[src/rtl/uart_pkg.sv]
// Shared UART definitions: default bit timing, FSM state encodings and parity helper.
// UART_RX_PARITY_EN adds the PARITY state encoding for 8E1 framing.
package uart_pkg;

  localparam int unsigned CLKS_PER_BIT_DEFAULT = 217;

  typedef enum logic [2:0] {
    ST_IDLE    = 3'd0,
    ST_START   = 3'd1,
    ST_DATA    = 3'd2,
    ST_STOP    = 3'd3,
    ST_RECOVER = 3'd4
`ifdef UART_RX_PARITY_EN
    ,
    ST_PARITY  = 3'd5
`endif
  } uart_state_e;

  // Even-parity bit for a data byte: 1 when the byte holds an odd number of ones.
  function automatic logic parity_even(input logic [7:0] d);
    return ^d;
  endfunction

endpackage

[src/rtl/sync_2ff.sv]
// Two-flop synchronizer for a single asynchronous input; reset value is a parameter.
module sync_2ff #(
  parameter logic RESET_VAL = 1'b1
) (
  input  logic clk,
  input  logic rst_n,
  input  logic d_i,
  output logic q_o
);

  logic meta_q;
  logic sync_q;

  always_ff @(posedge clk or negedge rst_n) begin
    if (!rst_n) begin
      meta_q <= RESET_VAL;
      sync_q <= RESET_VAL;
    end else begin
      meta_q <= d_i;
      sync_q <= meta_q;
    end
  end

  assign q_o = sync_q;

endmodule

[src/rtl/uart_rx_simple.sv]
// UART receiver, 8N1 by default; defining UART_RX_PARITY_EN switches to 8E1 with parity checking.
// Mid-bit sampling from a single start-edge alignment; pulses are registered and mutually exclusive.
//
// state   | meaning
// IDLE    | line idle, waiting for rx_s low
// START   | timing to mid start bit, rejects glitches
// DATA    | sampling 8 data bits LSB-first
// PARITY  | sampling even parity bit (UART_RX_PARITY_EN only)
// STOP    | sampling stop bit, reporting result
// RECOVER | after a framing error, waiting for the line to return high
module uart_rx_simple
  import uart_pkg::*;
#(
  parameter int unsigned CLKS_PER_BIT = CLKS_PER_BIT_DEFAULT
) (
  input  logic       clk,
  input  logic       rst_n,
  input  logic       rx,
  output logic [7:0] data,
  output logic       data_valid,
  output logic       frame_err,
  output logic       parity_err,
  output logic       busy
);

  localparam logic [7:0] CNT_LAST = 8'(CLKS_PER_BIT - 1);
  localparam logic [7:0] CNT_MID  = 8'((CLKS_PER_BIT - 1) / 2);

  logic        rx_s;
  uart_state_e state_q, state_d;
  logic [7:0]  cnt_q, cnt_d;
  logic [2:0]  bit_idx_q, bit_idx_d;
  logic [7:0]  shift_q, shift_d;
  logic [7:0]  data_q, data_d;
  logic        dv_q, dv_d;
  logic        fe_q, fe_d;
`ifdef UART_RX_PARITY_EN
  logic        pe_q, pe_d;
  logic        par_q, par_d;
`endif

  sync_2ff #(.RESET_VAL(1'b1)) u_sync (
    .clk  (clk),
    .rst_n(rst_n),
    .d_i  (rx),
    .q_o  (rx_s)
  );

  always_ff @(posedge clk or negedge rst_n) begin
    if (!rst_n) begin
      state_q   <= ST_IDLE;
      cnt_q     <= 8'd0;
      bit_idx_q <= 3'd0;
      shift_q   <= 8'd0;
      data_q    <= 8'd0;
      dv_q      <= 1'b0;
      fe_q      <= 1'b0;
`ifdef UART_RX_PARITY_EN
      pe_q      <= 1'b0;
      par_q     <= 1'b0;
`endif
    end else begin
      state_q   <= state_d;
      cnt_q     <= cnt_d;
      bit_idx_q <= bit_idx_d;
      shift_q   <= shift_d;
      data_q    <= data_d;
      dv_q      <= dv_d;
      fe_q      <= fe_d;
`ifdef UART_RX_PARITY_EN
      pe_q      <= pe_d;
      par_q     <= par_d;
`endif
    end
  end

  always_comb begin
    state_d   = state_q;
    cnt_d     = cnt_q;
    bit_idx_d = bit_idx_q;
    shift_d   = shift_q;
    data_d    = data_q;
    dv_d      = 1'b0;
    fe_d      = 1'b0;
`ifdef UART_RX_PARITY_EN
    pe_d      = 1'b0;
    par_d     = par_q;
`endif
    case (state_q)
      ST_IDLE: begin
        cnt_d     = 8'd0;
        bit_idx_d = 3'd0;
        if (!rx_s) state_d = ST_START;
      end
      ST_START: begin
        if (cnt_q == CNT_MID) begin
          cnt_d   = 8'd0;
          state_d = rx_s ? ST_IDLE : ST_DATA;
        end else begin
          cnt_d = cnt_q + 8'd1;
        end
      end
      ST_DATA: begin
        if (cnt_q == CNT_LAST) begin
          cnt_d     = 8'd0;
          shift_d   = {rx_s, shift_q[7:1]};
          bit_idx_d = bit_idx_q + 3'd1;
          if (bit_idx_q == 3'd7) begin
`ifdef UART_RX_PARITY_EN
            state_d = ST_PARITY;
`else
            state_d = ST_STOP;
`endif
          end
        end else begin
          cnt_d = cnt_q + 8'd1;
        end
      end
`ifdef UART_RX_PARITY_EN
      ST_PARITY: begin
        if (cnt_q == CNT_LAST) begin
          cnt_d   = 8'd0;
          par_d   = rx_s;
          state_d = ST_STOP;
        end else begin
          cnt_d = cnt_q + 8'd1;
        end
      end
`endif
      ST_STOP: begin
        if (cnt_q == CNT_LAST) begin
          cnt_d = 8'd0;
          if (!rx_s) begin
            fe_d    = 1'b1;
            state_d = ST_RECOVER;
          end else begin
            state_d = ST_IDLE;
`ifdef UART_RX_PARITY_EN
            if (par_q != parity_even(shift_q)) begin
              pe_d = 1'b1;
            end else begin
              data_d = shift_q;
              dv_d   = 1'b1;
            end
`else
            data_d = shift_q;
            dv_d   = 1'b1;
`endif
          end
        end else begin
          cnt_d = cnt_q + 8'd1;
        end
      end
      ST_RECOVER: begin
        // Only a high line releases us, so a held-low break never relocks.
        cnt_d = 8'd0;
        if (rx_s) state_d = ST_IDLE;
      end
      default: begin
        state_d = ST_IDLE;
      end
    endcase
  end

  assign data       = data_q;
  assign data_valid = dv_q;
  assign frame_err  = fe_q;
`ifdef UART_RX_PARITY_EN
  assign parity_err = pe_q;
`else
  assign parity_err = 1'b0;
`endif
  assign busy       = (state_q != ST_IDLE);

endmodule

[config.mk]
export PLATFORM = ihp-sg13g2
export DESIGN_NAME = uart_rx_simple
export DESIGN_NICKNAME = d
export VERILOG_FILES = /design/src/rtl/uart_pkg.sv /design/src/rtl/sync_2ff.sv /design/src/rtl/uart_rx_simple.sv
export SDC_FILE = /design/constraint.sdc
export NUM_CORES = 1
export LEC_CHECK = 0
export ABC_AREA = 1
export BUFFER_PORTS_ARGS = -buffer_cell sg13g2_buf_2
export CORE_MARGIN = 18
export CORE_UTILIZATION = 40
export DETAILED_ROUTE_END_ITERATION = 6
export HOLD_SLACK_MARGIN = 0.05
export PLACE_DENSITY = 0.65
export SYNTH_ARGS = -nofsm -noshare
export SYNTH_HDL_FRONTEND = slang
export SYNTH_SLANG_ARGS = --single-unit
[constraint.sdc]
create_clock -name clk -period 1 [get_ports clk]
set_input_delay 0.15 -clock clk [delete_from_list [all_inputs] [get_ports clk]]
set_output_delay 0.15 -clock clk [all_outputs]
set_load 0.01 [all_outputs]
Yosys cells after proc, flatten, opt, wreduce, memory -nomap -nowiden
Index checks and enable logic that the tools add are counted.

Flip-flop bits (word level): 34. Input bits: 3. Output and inout bits: 12. Logic and storage cells: 54.

Add/sub/neg operators: 2. Equal/unequal tests: 13. Muxes and demuxes: 20. Reduce and logical (&&, ||, !) cells: 10.

Operator list (number): two-way mux 3 bit (8); case mux 8 bit (3 select lines) (1); two-way mux 8 bit (2); case mux 3 bit (5 select lines) (1); inequality test 2 bit (second input constant) (5); adder 8 x 1 -> 8 bit (second input constant) (1); equality test 8 x 7 -> 1 bit (second input constant) (1); equality test 8 bit (second input constant) (1); equality test 3 x 2 -> 1 bit (second input constant) (2); equality test 3 bit (second input constant) (2); two-way mux 1 bit (6); case mux 3 bit (2 select lines) (1); AND reduction 6 bit (1); nonzero test 3 bit (2); AND reduction 2 bit (2); OR reduction 2 bit (2); adder 3 x 1 -> 3 bit (second input constant) (1); equality test 3 x 1 -> 1 bit (second input constant) (1); zero test 3 bit (1); AND reduction 3 bit (1); two-way mux 2 bit (1); inequality test 2 x 1 -> 1 bit (second input constant) (1); nonzero test 2 bit (1).

Logic depth before layout (Yosys ltp)
Gate-level depths: netlist of the first run.

Depth after elaboration: 4. Mapped depth: 8. Mapped depth without buffers: 8.

Hierarchy
Synthesis of the first run repeated with hierarchy kept, for this count alone.

Cells, all modules: 199. Area, all modules: 3055.4 µm².

By module, submodules not included: uart_rx_simple (instances 1, cells each 195, area an instance 2943.0 µm², seq. area each 1567.6 µm²); sync_2ff (instances 1, cells each 4, area an instance 112.5 µm², seq. area each 98.0 µm²).

Least setup slack after synthesis of the first run
No wires, ideal clock.

Path type: register to register. Start: register cnt_q[0]. End: register data_q[2] (netlist: data[2]). Library setup time: 0.120 ns. Arrival time: 0.831 ns. Data required time: 0.880 ns. Setup slack: 0.049 ns. Cell stages (with the launch flop): 9. Path buffers: 1. Period minus slack after synthesis: 0.951 ns. Cell sequence: dfrbpq_1 -> inv_4 -> nand2_2 -> nor2_2 -> nand2_2 -> nor3_2 -> buf_8 -> nor2_2 -> a21oi_2.

Longest elaborated chain between the ends: 2.

Ends and longest elaborated chain: start: declaration (RTL line uart_rx_simple.sv:31) `logic [7:0] cnt_q, cnt_d;`; start signal: assignment (RTL line uart_rx_simple.sv:64) `cnt_q <= cnt_d;`; equality test 8 bit (RTL line uart_rx_simple.sv:131) `if (cnt_q == CNT_LAST) begin`; AND reduction 3 bit (no source line); end signal: assignment (RTL line uart_rx_simple.sv:67) `data_q <= data_d;`; end: declaration (RTL line uart_rx_simple.sv:34) `logic [7:0] data_q, data_d;`.

Every way passes these cells. A chain may end at the register's enable or synchronous reset.

Final worst setup path of the first run
Start: register cnt_q[0]. End: register data_q[7] (netlist: data[7]).

Same word-level chain as after synthesis.

==> results list, run 1 <==
* Total number of H-tree levels: 3
- Unrepaired setup endpoints after global routing: true
* Minimum setup slack in the final design: -18.03 ps
- At the end of routability-driven placement, the weighted congestion stood at 0.4543.
* Final worst clock skew: 7.237 ps
* Clock Root Buffer: buf_4
- In the final layout, the multi-input gates occupy 1225 µm².
- Category of the worst setup path capture point: register
- Violations in the final reports: negative setup slack
- Capturing point of the worst reg2reg path: data[7]
- A synthesized cell averages 15.18 µm².
- Hold slack: 185.4 ps
- Syn Inst Count: 202
- Summed over all layers, the routed wires come to 4679 µm.
* Arr. time, crit path: 1110 ps
- The hold violation total from the final report came to 0.
- For this design, the sink count on the clock tree is 34.
* Leakage power: 235.9 nW
* Total number of vias: 1397
- In the routed layout, each cell is associated on average with a via count of 5.415.
- In this run the vertical extent of the chip is 123.6 µm.
- Highest-count cells in the layout ignoring fill and taps: 34 x nand2_1, 30 x nor2_1, 29 x dfrbpq_1
* Worst setup timing slack at the placement stage: 4.162 ps
- The number of antenna violations at the first check in global routing was 0.
* Wire length of the first global-routing pass: 7668 µm
- Nets in the synthesized netlist: 205
* Buffers from clock root to sink, at most: 2
- In this run the horizontal extent of the chip is 123.6 µm.
- The total overflow left after global routing is 0.
- The initialized floorplan defines 22 standard-cell rows.
- Syn Std Cell Area: 3066 µm²
* Area contributors post-synth: dfrbpq_1 54%, nor2_1 8.8%, nand2_1 8.3%, a21oi_1 5.3%, inv_1 3.7%
- Power density cells: 929.0 nW/µm²
- After legalization and detailed placement, the total HPWL measured 3477 µm.
- Max Fanout on Critical Path: 4
- Status: complete, but fails checks
- Counting distinct cell types in the post-synthesis netlist gives 23.
* Post-route antenna net violation count: 0
- The share of synthesized area in the top cell type comes to 0.5432.
- Number of max-fanout violations in the final report: 0
* Number of nets in the final layout: 257
* Part of the Yosys area used for sequential elements: 0.5432
- Across all register-to-register paths, the minimum setup slack is -20 ps.
- Synthesized flop and latch total: 34
- After filler insertion, the fill cell instance count of the layout stands at 459.
- # Taps: 0
- Total negative slack: -53.42 ps
* Data required time of the critical path: 1100 ps
- Across the VDD grid, the largest voltage drop is 4410 µV.
* Area of the die: 15270 µm²
* I/O Pins: 15
- The setup path with the least slack is of type reg2reg.
* First-iteration detailed-routing DRC count: 34
- The worst register-to-register path has a depth of 8.
- After clock tree synthesis, the clock-pin slew on the worst setup and hold paths is 40 ps.
- Latest clock arrival within the worst-skew pair: 220 ps
- Dividing the detail-routed wire length by the instance count gives 18.14 µm.
- Entering global routing, the biggest net connects 9 pins.
- Layout-stage area growth over the synthesis result: 18.22%
* Class of the worst hold path: in2async
* Dominant cell type by area after synthesis: dfrbpq_1
- The via count of the first global-routing pass came to 1434.
- Share of cells above drive strength 1: 0.2674
* Total routed wire length on the Metal2 layer: 2488 µm
- Max_slew headroom: 0.9113
* Most used flip-flop cell after synthesis: dfrbpq_1
* Total of endpoints with negative setup slack in the final report: 4
* Drt drc: 0
- Minimum period implied by the final worst setup slack: 1018 ps
* Detailed Routing Iterations Pass 1: 4
* Length of routed Metal3 wiring: 2125 µm
* Routed wl Metal4: 66 µm
- Buffers inserted during clock tree synthesis total 9.
* Fraction of the cycle the final worst path needs: 1.018
- The library cell used most frequently in the layout, excluding fill and tap cells, is nand2_1.
- Tot GR Track Use: 0.04550
* Synth warn: 1
* Critical Path Start Type: register
- The initial utilization of the core area, before any placement, comes to 0.4244.
- Number of max-capacitance violations reported: 0
- The sequential cells in the finished layout cover a total of 1675 µm².
- Clock tree from TritonCTS: built
- The core region is 7225 µm².
* N_diodes: 0
- The number of slew-limit violations in the final report was 0.
- Total of buffers placed on input and output ports: 13
- Based on the critical path, the design can be clocked at up to 982.3 MHz.
- Launch point of the worst reg-to-reg path: cnt_q[0]
- Transition time at the pin with the least slew margin: 222.3 ps
-- worst max-delay path by stage --
stage | end | from | cells after the start
floorplan | data[2] | cnt_q[0] | 8
global placement | cnt_q[6] | cnt_q[5] | 8
detailed placement | data[4] | cnt_q[3] | 7
CTS | data[4] | cnt_q[3] | 7
global route | data[7] | cnt_q[0] | 8
finish | data[7] | cnt_q[0] | 8
-- synth_stat cells (2+ instances only) --
library cell,instances
inv_2,3
nor3_1,4
inv_1,21
nor2_1,37
nand2_1,35
nand2_2,4
nor2_2,8
a21oi_1,18
dfrbpq_1,34
inv_4,2
xnor2_1,2
nand3_1,12
nor2b_1,3
buf_8,2
a21oi_2,2
o21ai_1,6
nand2b_1,3
-- flip-flops by register name (all words and copies together), names as in the netlist --
register	count
shift_q	8
data	8
bit_idx_q	3
data_valid	1
frame_err	1
u_sync.meta_q	1
cnt_q	8
u_sync.q_o	1
state_q	3
-- area by class of cell --
| type | instances | share of cell area |
|---|---|---|
| Clock buffer | 9 | 0.03604 |
| Clock inverter | 6 | 0.009009 |
| Inverter | 26 | 0.04404 |
| Multi-Input combinational cell | 138 | 0.3378 |
| Sequential cell | 34 | 0.4620 |
| Tie cell | 1 | 0.002002 |
| Timing Repair Buffer | 44 | 0.1091 |
-- where the power goes --
part | internal (W) | switching, W
Combinational | 0.000256 | 0.000384
Clock | 0.000347 | 0.000332
Sequential | 0.00198 | 0.0000707
Total | 0.00258 | 0.000787
-- cell families (layout without fill, tap and decap cells) --
| family | count (synthesis) | in the layout | share of synthesized area |
|---|---|---|---|
| buffers and inverters | 29 | 85 | 0.06923 |
| AOI/OAI and AO/OA | 26 | 26 | 0.08047 |
| xor gates and xnor gates | 3 | 3 | 0.01420 |
| and+or+nand+nor | 109 | 109 | 0.2905 |
| DFF | 34 | 34 | 0.5432 |
| other | 1 | 1 | 0.002367 |
-- routing by layer --
layer / share of wire / global-route usage
Metal2: 0.53 / 0.1119
Metal3: 0.45 / 0.07458
Metal4: 0.014 / 0
Metal5: 0 / 0
-- per-stage QoR --
stage / util / total power, W / std cells / instance area, µm²
2_1_floorplan: - / 0.002449 / 202 / 3066
3_3_place_gp: 0.4608 / 0.002641 / 238 / 3329
3_5_place_dp: 0.4608 / 0.002646 / 238 / 3329
4_1_cts: 0.4864 / 0.003330 / 254 / 3514
5_1_grt: 0.5018 / 0.003557 / 258 / 3625
6_report: 0.5018 / 0.003368 / 258 / 3625
-- timing repair --
action                                 4_1_cts  5_1_grt
setup endpoints to repair                    3       28
hold buffers                                 1        0
pin swaps                                    0        7
endpoints found under the hold margin        1        0
gates resized for setup                      1       24
setup buffers                                0        4
-- worst max-delay path: stages (launching register included) --
cell	delay [ps]
dfrbpq_2	210
inv_4	30
nand2_2	50
nor2_2	90
nand2_2	100
nor3_2	170
buf_2	140
nor2_1	40
a21oi_1	60
(Power assumes the default switching activity.)
==> run 2, diff against run 1 <==
==> constraint.sdc (replaced) <==
create_clock -name clk -period 1 [get_ports clk]
set_input_delay 0.15 -clock clk [delete_from_list [all_inputs] [get_ports clk]]
set_output_delay 0.15 -clock clk [all_outputs]
set_load 0.02 [all_outputs]
==> run 2 against run 1 <==
Effect of this change:
- the flow still finishes with violations (negative setup slack)
- sequential power barely moved
- wire length is 1.5% higher
- global-route usage unchanged
- clock skew is 1.4 ps lower
- cell count is 0.39% higher
- largest power group unchanged
==> results list, run 2 (synthesized netlist as in run 1, its figures left out) <==
- Status: complete, but fails checks (unchanged).
- The maximum number of buffers from clock root to sink is 2 (unchanged).
- The top fanout value on the critical path was 4 (unchanged).
- WS Path Type: reg2reg (unchanged)
* Number of core rows: 22 (unchanged)
- The post-detailed-route DRC marker count came to 0 (unchanged).
* Placer's final routability congestion estimate: 0.4543 (unchanged)
- The reported leakage power was 235.3 nW (was 235.9 nW).
* Length of routed Metal3 wiring: 2136 µm (was 2125 µm)
- Transition time at the pin with the least slew margin: 222.3 ps (about the same)
- Max_slew headroom: 0.9114 (was 0.9113)
- The total iterations of the first detailed-routing run was 4 (unchanged).
- The area growth from synthesis to layout was 18.58% (was 18.22%).
- The count of routing violations after the opening detailed-route iteration is 38 (was 34).
* Routed wl Metal4: 63 µm (was 66 µm)
* Unrepaired setup endpoints after global routing: true (unchanged)
- The total of buffers placed on input and output ports is 13 (unchanged).
- The setup slack of the most critical reg-to-reg path is -10 ps (was -20 ps).
- The number of max-fanout violations in the final report is 0 (unchanged).
- The number of slew-limit violations in the final report came to 0 (unchanged).
* Power density cells: 934.3 nW/µm² (was 929.0 nW/µm²)
- The sum of routed wire length over all layers is 4751 µm (was 4679 µm).
- Clock Root Buffer: buf_4 (unchanged)
- The total routed wire length on the Metal2 layer is 2552 µm (was 2488 µm).
- The worst clock skew on the final layout was 5.795 ps (was 7.237 ps).
* Placed cell count: 238 (unchanged)
- Vias in the first global route: 1434 (unchanged)
* Fraction of the cycle the final worst path needs: 1.014 (was 1.018)
- Launch point of the worst reg-to-reg path: cnt_q[0] (unchanged)
- Wire length of the first global-routing pass: 7668 µm (unchanged)
* Number of nets in the final layout: 258 (was 257)
* Maximum number of pins on one net before global-route repair: 9 (unchanged)
* Peak supply drop: 4360 µV (was 4410 µV)
- The commonest non-fill, non-tap cell in the layout was nand2_1 (unchanged).
- The die boundary width is 123.6 µm (unchanged).
* Total of endpoints with negative setup slack in the final report: 4 (unchanged)
* Tot GR Track Use: 0.04550 (unchanged)
* Hold slack: 181.4 ps (was 185.4 ps)
* N_diodes: 0 (unchanged)
* Register clock-pin slew on the reported worst setup and hold paths: 40 ps (about the same)
- Category of the worst setup path capture point: register (unchanged)
* Origin of the worst setup path: cnt_q[0] (unchanged)
* Critical Path Start Type: register (unchanged)
* Number of vias per cell: 5.432 (was 5.415)
- The hold violation total from the final report came to 0 (unchanged).
* Data required time of the critical path: 1100 ps (about the same)
- Die H: 123.6 µm (unchanged)
- The total vias in the final route was 1407 (was 1397).
- Class of the worst hold path: in2async (unchanged)
- # Taps: 0 (unchanged)
* Detailed placer's ending HPWL: 3477 µm (unchanged)
* Clock tree from TritonCTS: built (unchanged)
- Violations in the final reports: negative setup slack (unchanged).
* Highest-count cells in the layout ignoring fill and taps: 34 x nand2_1, 29 x nor2_1, 29 x dfrbpq_1 (was 34 x nand2_1, 30 x nor2_1, 29 x dfrbpq_1)
- Arr. time, crit path: 1110 ps (about the same)
- Area of the die: 15270 µm² (unchanged)
* Top Metal Used: Metal4 (unchanged)
- Achievable Freq: 986.1 MHz (was 982.3 MHz)
* Core Util, Final: 0.5033 (was 0.5018)
- Post-route antenna net violation count: 0 (unchanged)
- Minimum period implied by the final worst setup slack: 1014 ps (was 1018 ps)
* Minimum setup slack in the final design: -14.12 ps (was -18.03 ps)
* Routed WL per cell: 18.34 µm (was 18.14 µm)
- The count of pins on the block boundary came to 15 (unchanged).
* Number of buffers inserted during clock tree synthesis: 9 (unchanged)
- The area inside the core boundary came to 7225 µm² (unchanged).
- The capture instance of the worst register-to-register path was data[7] (unchanged).
- Aggregate global routing overflow: 0 (unchanged)
- Number of max-capacitance violations reported: 0 (unchanged)
- The share of final-layout standard cells stronger than drive strength 1 came to 0.2703 (was 0.2674).
* Total number of H-tree levels: 3 (unchanged)
- The path depth of the worst reg2reg path came to 8 (unchanged).
* Initial Utilization: 0.4244 (unchanged)
- Latest clock arrival within the worst-skew pair: 220 ps (about the same)
- The critical path capture point is data[7] (unchanged).
- Number of sinks driven by the clock tree: 34 (unchanged)
- The number of antenna violations at the first check in global routing is 0 (unchanged).
- The non-filler instance count after layout is 259 (was 258).
## run 2: what timing repair did
item / 4_1_cts / 5_1_grt
hold buffers: 1 / 0
gates resized for setup: 2 / 24
setup buffers: 0 / 5
endpoints found under the setup margin: 4 / 28
hold endpoints to repair: 1 / 0
pin swaps: 0 / 8
gates cloned: 0 / 0
## run 2: worst min-delay path by stage
stage | from | endpoint | slack [ps] | cells after the start
4_1_cts | rst_n | cnt_q[6] | 180 | 1
3_5_place_dp | u_sync.meta_q | u_sync.q_o | 190 | 0
3_3_place_gp | u_sync.meta_q | u_sync.q_o | 180 | 0
5_1_grt | rst_n | cnt_q[3] | 170 | 1
2_1_floorplan | u_sync.meta_q | u_sync.q_o | 180 | 0
6_report | rst_n | cnt_q[3] | 180 | 1
## run 2: routing by layer
layer,vias to the layer above,track usage
Metal3,13,0.07458
Metal1,779,-
Metal4,0,0
Metal5,-,0
Metal2,615,0.1119
## run 2: final cells by class
cell class                      instances  area (µm²)
Fill cell                             460        3589
Tie cell                                1       7.258
Multi-Input combinational cell        138        1228
Inverter                               26       159.7
Sequential cell                        34        1675
Clock buffer                            9       130.6
Timing Repair Buffer                   45       402.8
Clock inverter                          6       32.66
## run 2: worst max-delay path: stages, from the launching register on
cell and delay (ps):
dfrbpq_2 210, inv_4 30, nand2_2 50, nor2_2 90
nand2_2 100, nor3_2 170, buf_2 140, nor2_1 40
a21oi_1 60
## run 2: power breakdown
group	switching [W]	internal (W)	total [W]
Sequential	0.0000738	0.00198	0.00205
Clock	0.000331	0.000347	0.000678
Combinational	0.000401	0.000267	0.000668
## run 2: through the flow
stage	area [µm²]	worst slack [ps]	setup TNS [ps]	total power (W)
CTS	3516	0.5310	0	0.003341
global route	3636	-82.17	-1089	0.003593
finish	3636	-14.12	-39.01	0.003397
global placement	3329	27.18	0	0.002651
floorplan	3066	46.13	0	0.002459
detailed placement	3329	4.162	0	0.002656
==> run 3, diff against run 2 <==
--- a/config.mk
+++ b/config.mk
@@ -8,10 +8,10 @@
 export ABC_AREA = 1
 export BUFFER_PORTS_ARGS = -buffer_cell sg13g2_buf_2
 export CORE_MARGIN = 18
-export CORE_UTILIZATION = 40
+export CORE_UTILIZATION = 53
 export DETAILED_ROUTE_END_ITERATION = 6
 export HOLD_SLACK_MARGIN = 0.05
-export PLACE_DENSITY = 0.65
+export PLACE_DENSITY = 0.81
 export SYNTH_ARGS = -nofsm -noshare
 export SYNTH_HDL_FRONTEND = slang
 export SYNTH_SLANG_ARGS = --single-unit
==> run 3 against run 2 <==
Effect of this change:
- via count rose by 3.3%
- the flow still finishes with violations (negative setup slack)
- largest power group unchanged
- sequential power barely moved
- non-clock buffer count rose by 5
- critical path type unchanged
- total power rose by 1.3%
==> results list, run 3 (synthesized netlist as in run 1, its figures left out) <==
- Vias in the first global route: 1413 (was 1434)
- Core Util, Final: 0.6963 (was 0.5033)
- WS Path Type: reg2reg (unchanged)
- The final instance area is 3769 µm² (was 3636 µm²).
* Power density cells: 913.4 nW/µm² (was 934.3 nW/µm²)
- The via-per-instance ratio is 5.508 (was 5.432).
- Combined area of the multi-input logic cells: 1308 µm² (was 1228 µm²)
- Class of the worst hold path: in2async (unchanged)
* Wire length of the first global-routing pass: 7840 µm (was 7668 µm)
- The count of max-cap constraint violations came to 0 (unchanged).
- Antenna violations before repair: 0 (unchanged)
* Area after detailed placement: 3315 µm² (was 3329 µm²)
* Total of endpoints with negative setup slack in the final report: 6 (was 4)
- Routed WL per cell: 18.52 µm (was 18.34 µm)
- The final critical-path share of the clock period is 1.039 (was 1.014).
* Tot GR Track Use: 0.05654 (was 0.04550)
* Share of cells above drive strength 1: 0.3295 (was 0.2703)
- Maximum number of pins on one net before global-route repair: 9 (unchanged)
* Die H: 112.1 µm (was 123.6 µm)
- Number of sinks driven by the clock tree: 34 (unchanged)
* Clock tree from TritonCTS: built (unchanged)
- Status: complete, but fails checks (unchanged)
- The initial core utilization is 0.5665 (was 0.4244).
- Worst-path cell chain: inv_2, nand2_1, nor2_2, nand2_2, nor3_2, buf_2, nor2_2, a21oi_2 (was inv_4, nand2_2, nor2_2, nand2_2, nor3_2, buf_2, nor2_1, a21oi_1)
- The antenna cell count is 0 (unchanged).
* Unrepaired setup endpoints after global routing: true (unchanged)
- The total iterations of the first detailed-routing run came to 4 (unchanged).
* Placer's final routability congestion estimate: 0.4591 (was 0.4543)
- The hold violation total from the final report came to 0 (unchanged).
- Max_slew headroom: 0.9068 (was 0.9114)
- Final worst clock skew: 4.399 ps (was 5.795 ps)
- Number of buffers inserted during clock tree synthesis: 9 (unchanged)
* Minimum setup slack in the final design: -39.38 ps (was -14.12 ps)
- The aggregate global routing overflow was 0 (unchanged).
- Width of the die: 112.1 µm (was 123.6 µm)
- Buffers from clock root to sink, at most: 2 (unchanged)
* Final Slew Violations: 0 (unchanged)
* Data required time of the critical path: 1100 ps (about the same)
- Clock Root Buffer: buf_4 (unchanged)
- The number of nets with antenna violations after detailed routing was 0 (unchanged).
* Number of max-fanout violations in the final report: 0 (unchanged)
- The area growth from synthesis to layout is 22.90% (was 18.58%).
- Arr. time, crit path: 1140 ps (was 1110 ps)
- Transition time at the pin with the least slew margin: 233.6 ps (was 222.3 ps)
- The top fanout value on the critical path came to 4 (unchanged).
- Tot Pwr: 0.003442 W (was 0.003397 W)
- The total of buffers placed on input and output ports was 13 (unchanged).
- Minimum period implied by the final worst setup slack: 1039 ps (was 1014 ps)
- Violations in the final reports: negative setup slack (unchanged)
- The standard-cell row count is 19 (was 22).
- # Taps: 0 (unchanged)
- First-iteration detailed-routing DRC count: 86 (was 38)
- The sum of routed wire length over all layers was 4888 µm (was 4751 µm).
- Detailed placer's ending HPWL: 3506 µm (was 3477 µm)
- I/O Pins: 15 (unchanged)
* Peak supply drop: 8878 µV (was 4360 µV)
* Leakage power: 127.4 nW (was 235.3 nW)
* Achievable Freq: 962.1 MHz (was 986.1 MHz)
- The nature of the critical path endpoint is a register (unchanged).
- Critical Path Start Type: register (unchanged)
- The worst stage delay on the critical path is 210 ps (about the same).
- Area of the die: 12560 µm² (was 15270 µm²)
* Area of all sequential standard cells: 1680 µm² (was 1675 µm²)
* Register clock-pin slew on the reported worst setup and hold paths: 40 ps (about the same)
- Critical-path top delay cell: dfrbpq_1 (was dfrbpq_2)
- The area inside the core boundary is 5412 µm² (was 7225 µm²).
- The level count of the clock H-tree came to 3 (unchanged).
- Filler cell count: 245 (was 460)
- Most frequent cell on the critical path: nor2_2 (was nand2_2)
* Number of nets in the final layout: 263 (was 258)
* Total number of vias: 1454 (was 1407)
- Latest clock arrival within the worst-skew pair: 220 ps (about the same)
* Highest-count cells in the layout ignoring fill and taps: 30 x nand2_1, 30 x buf_1, 26 x inv_1, 26 x dfrbpq_1, 23 x nor2_1 (was 34 x nand2_1, 29 x nor2_1, 29 x dfrbpq_1)
* Drt drc: 0 (unchanged)
-- run 3: changes by cell type in the layout (fill, tap and decap cells not counted), moves of 3 or more --
| cell | change |
|---|---|
| a21oi_2 | +7 |
| dfrbpq_2 | +3 |
| a21oi_1 | -7 |
| nor2_2 | +6 |
| dfrbpq_1 | -3 |
| buf_2 | -4 |
| nor2_1 | -6 |
| buf_1 | +9 |
| nand2_2 | +4 |
| nand2_1 | -4 |
-- run 3: final cells by class --
| cell class | count | share of cell area |
|---|---|---|
| clock inverters | 6 | 0.008666 |
| tie cells | 1 | 0.001926 |
| repair buffers | 50 | 0.1194 |
| clock buffers | 9 | 0.03467 |
| inverters | 26 | 0.04237 |
| multi-input cells | 138 | 0.3471 |
| flip-flops and latches | 34 | 0.4458 |
-- run 3: through the flow --
step	hold slack (ps)	worst slack, ps	instances	TNS [ps]
floorplan	183.6	46.13	202	0
global placement	184.2	18.80	235	0
detailed placement	188.2	-21.26	235	-57.72
CTS	151.5	-3.310	251	-4.093
global route	148.4	-120.6	264	-1395
finish	153.1	-39.38	264	-101.5
-- run 3: what timing repair did --
| item | 4_1_cts | 5_1_grt |
|---|---|---|
| pin swaps | 1 | 9 |
| endpoints found under the setup margin | 9 | 28 |
| setup buffers | 0 | 13 |
| endpoints found under the hold margin | 1 | 0 |
| gates resized for setup | 6 | 40 |
| hold buffers | 1 | 0 |
-- run 3: report_power, final --
group	switching, W	internal (W)
combinational	0.000412	0.000297
sequential	0.0000761	0.00199
clock	0.000323	0.000347
-- run 3: metal layers --
metal   track usage  wire length [µm]  vias up
Metal2       0.1420              2662      647
Metal4            0                95        0
Metal3      0.09043              2129       22
Metal1            -                 -      785
Metal5            0                 0        -
-- run 3: worst paths after layout --
kind / slack (ps) / to / startpoint / cells after the start
min in group clk: 200 / u_sync.q_o / u_sync.meta_q / 0
worst max register to register: -40 / data[2] / cnt_q[5] / 8
worst min-delay path: 150 / shift_q[4] / rst_n / 1
worst max-delay path: -40 / data[2] / cnt_q[5] / 8
worst min register to register: 200 / u_sync.q_o / u_sync.meta_q / 0
max in group asynchronous: 540 / cnt_q[6] / rst_n / 2
-- run 3: critical path, delay by kind of cell (launching register included) --
kind | cells | cell delay [ps]
simple gates | 5 | 470
flops | 1 | 210
compound gates | 1 | 60
buf+inv | 2 | 190
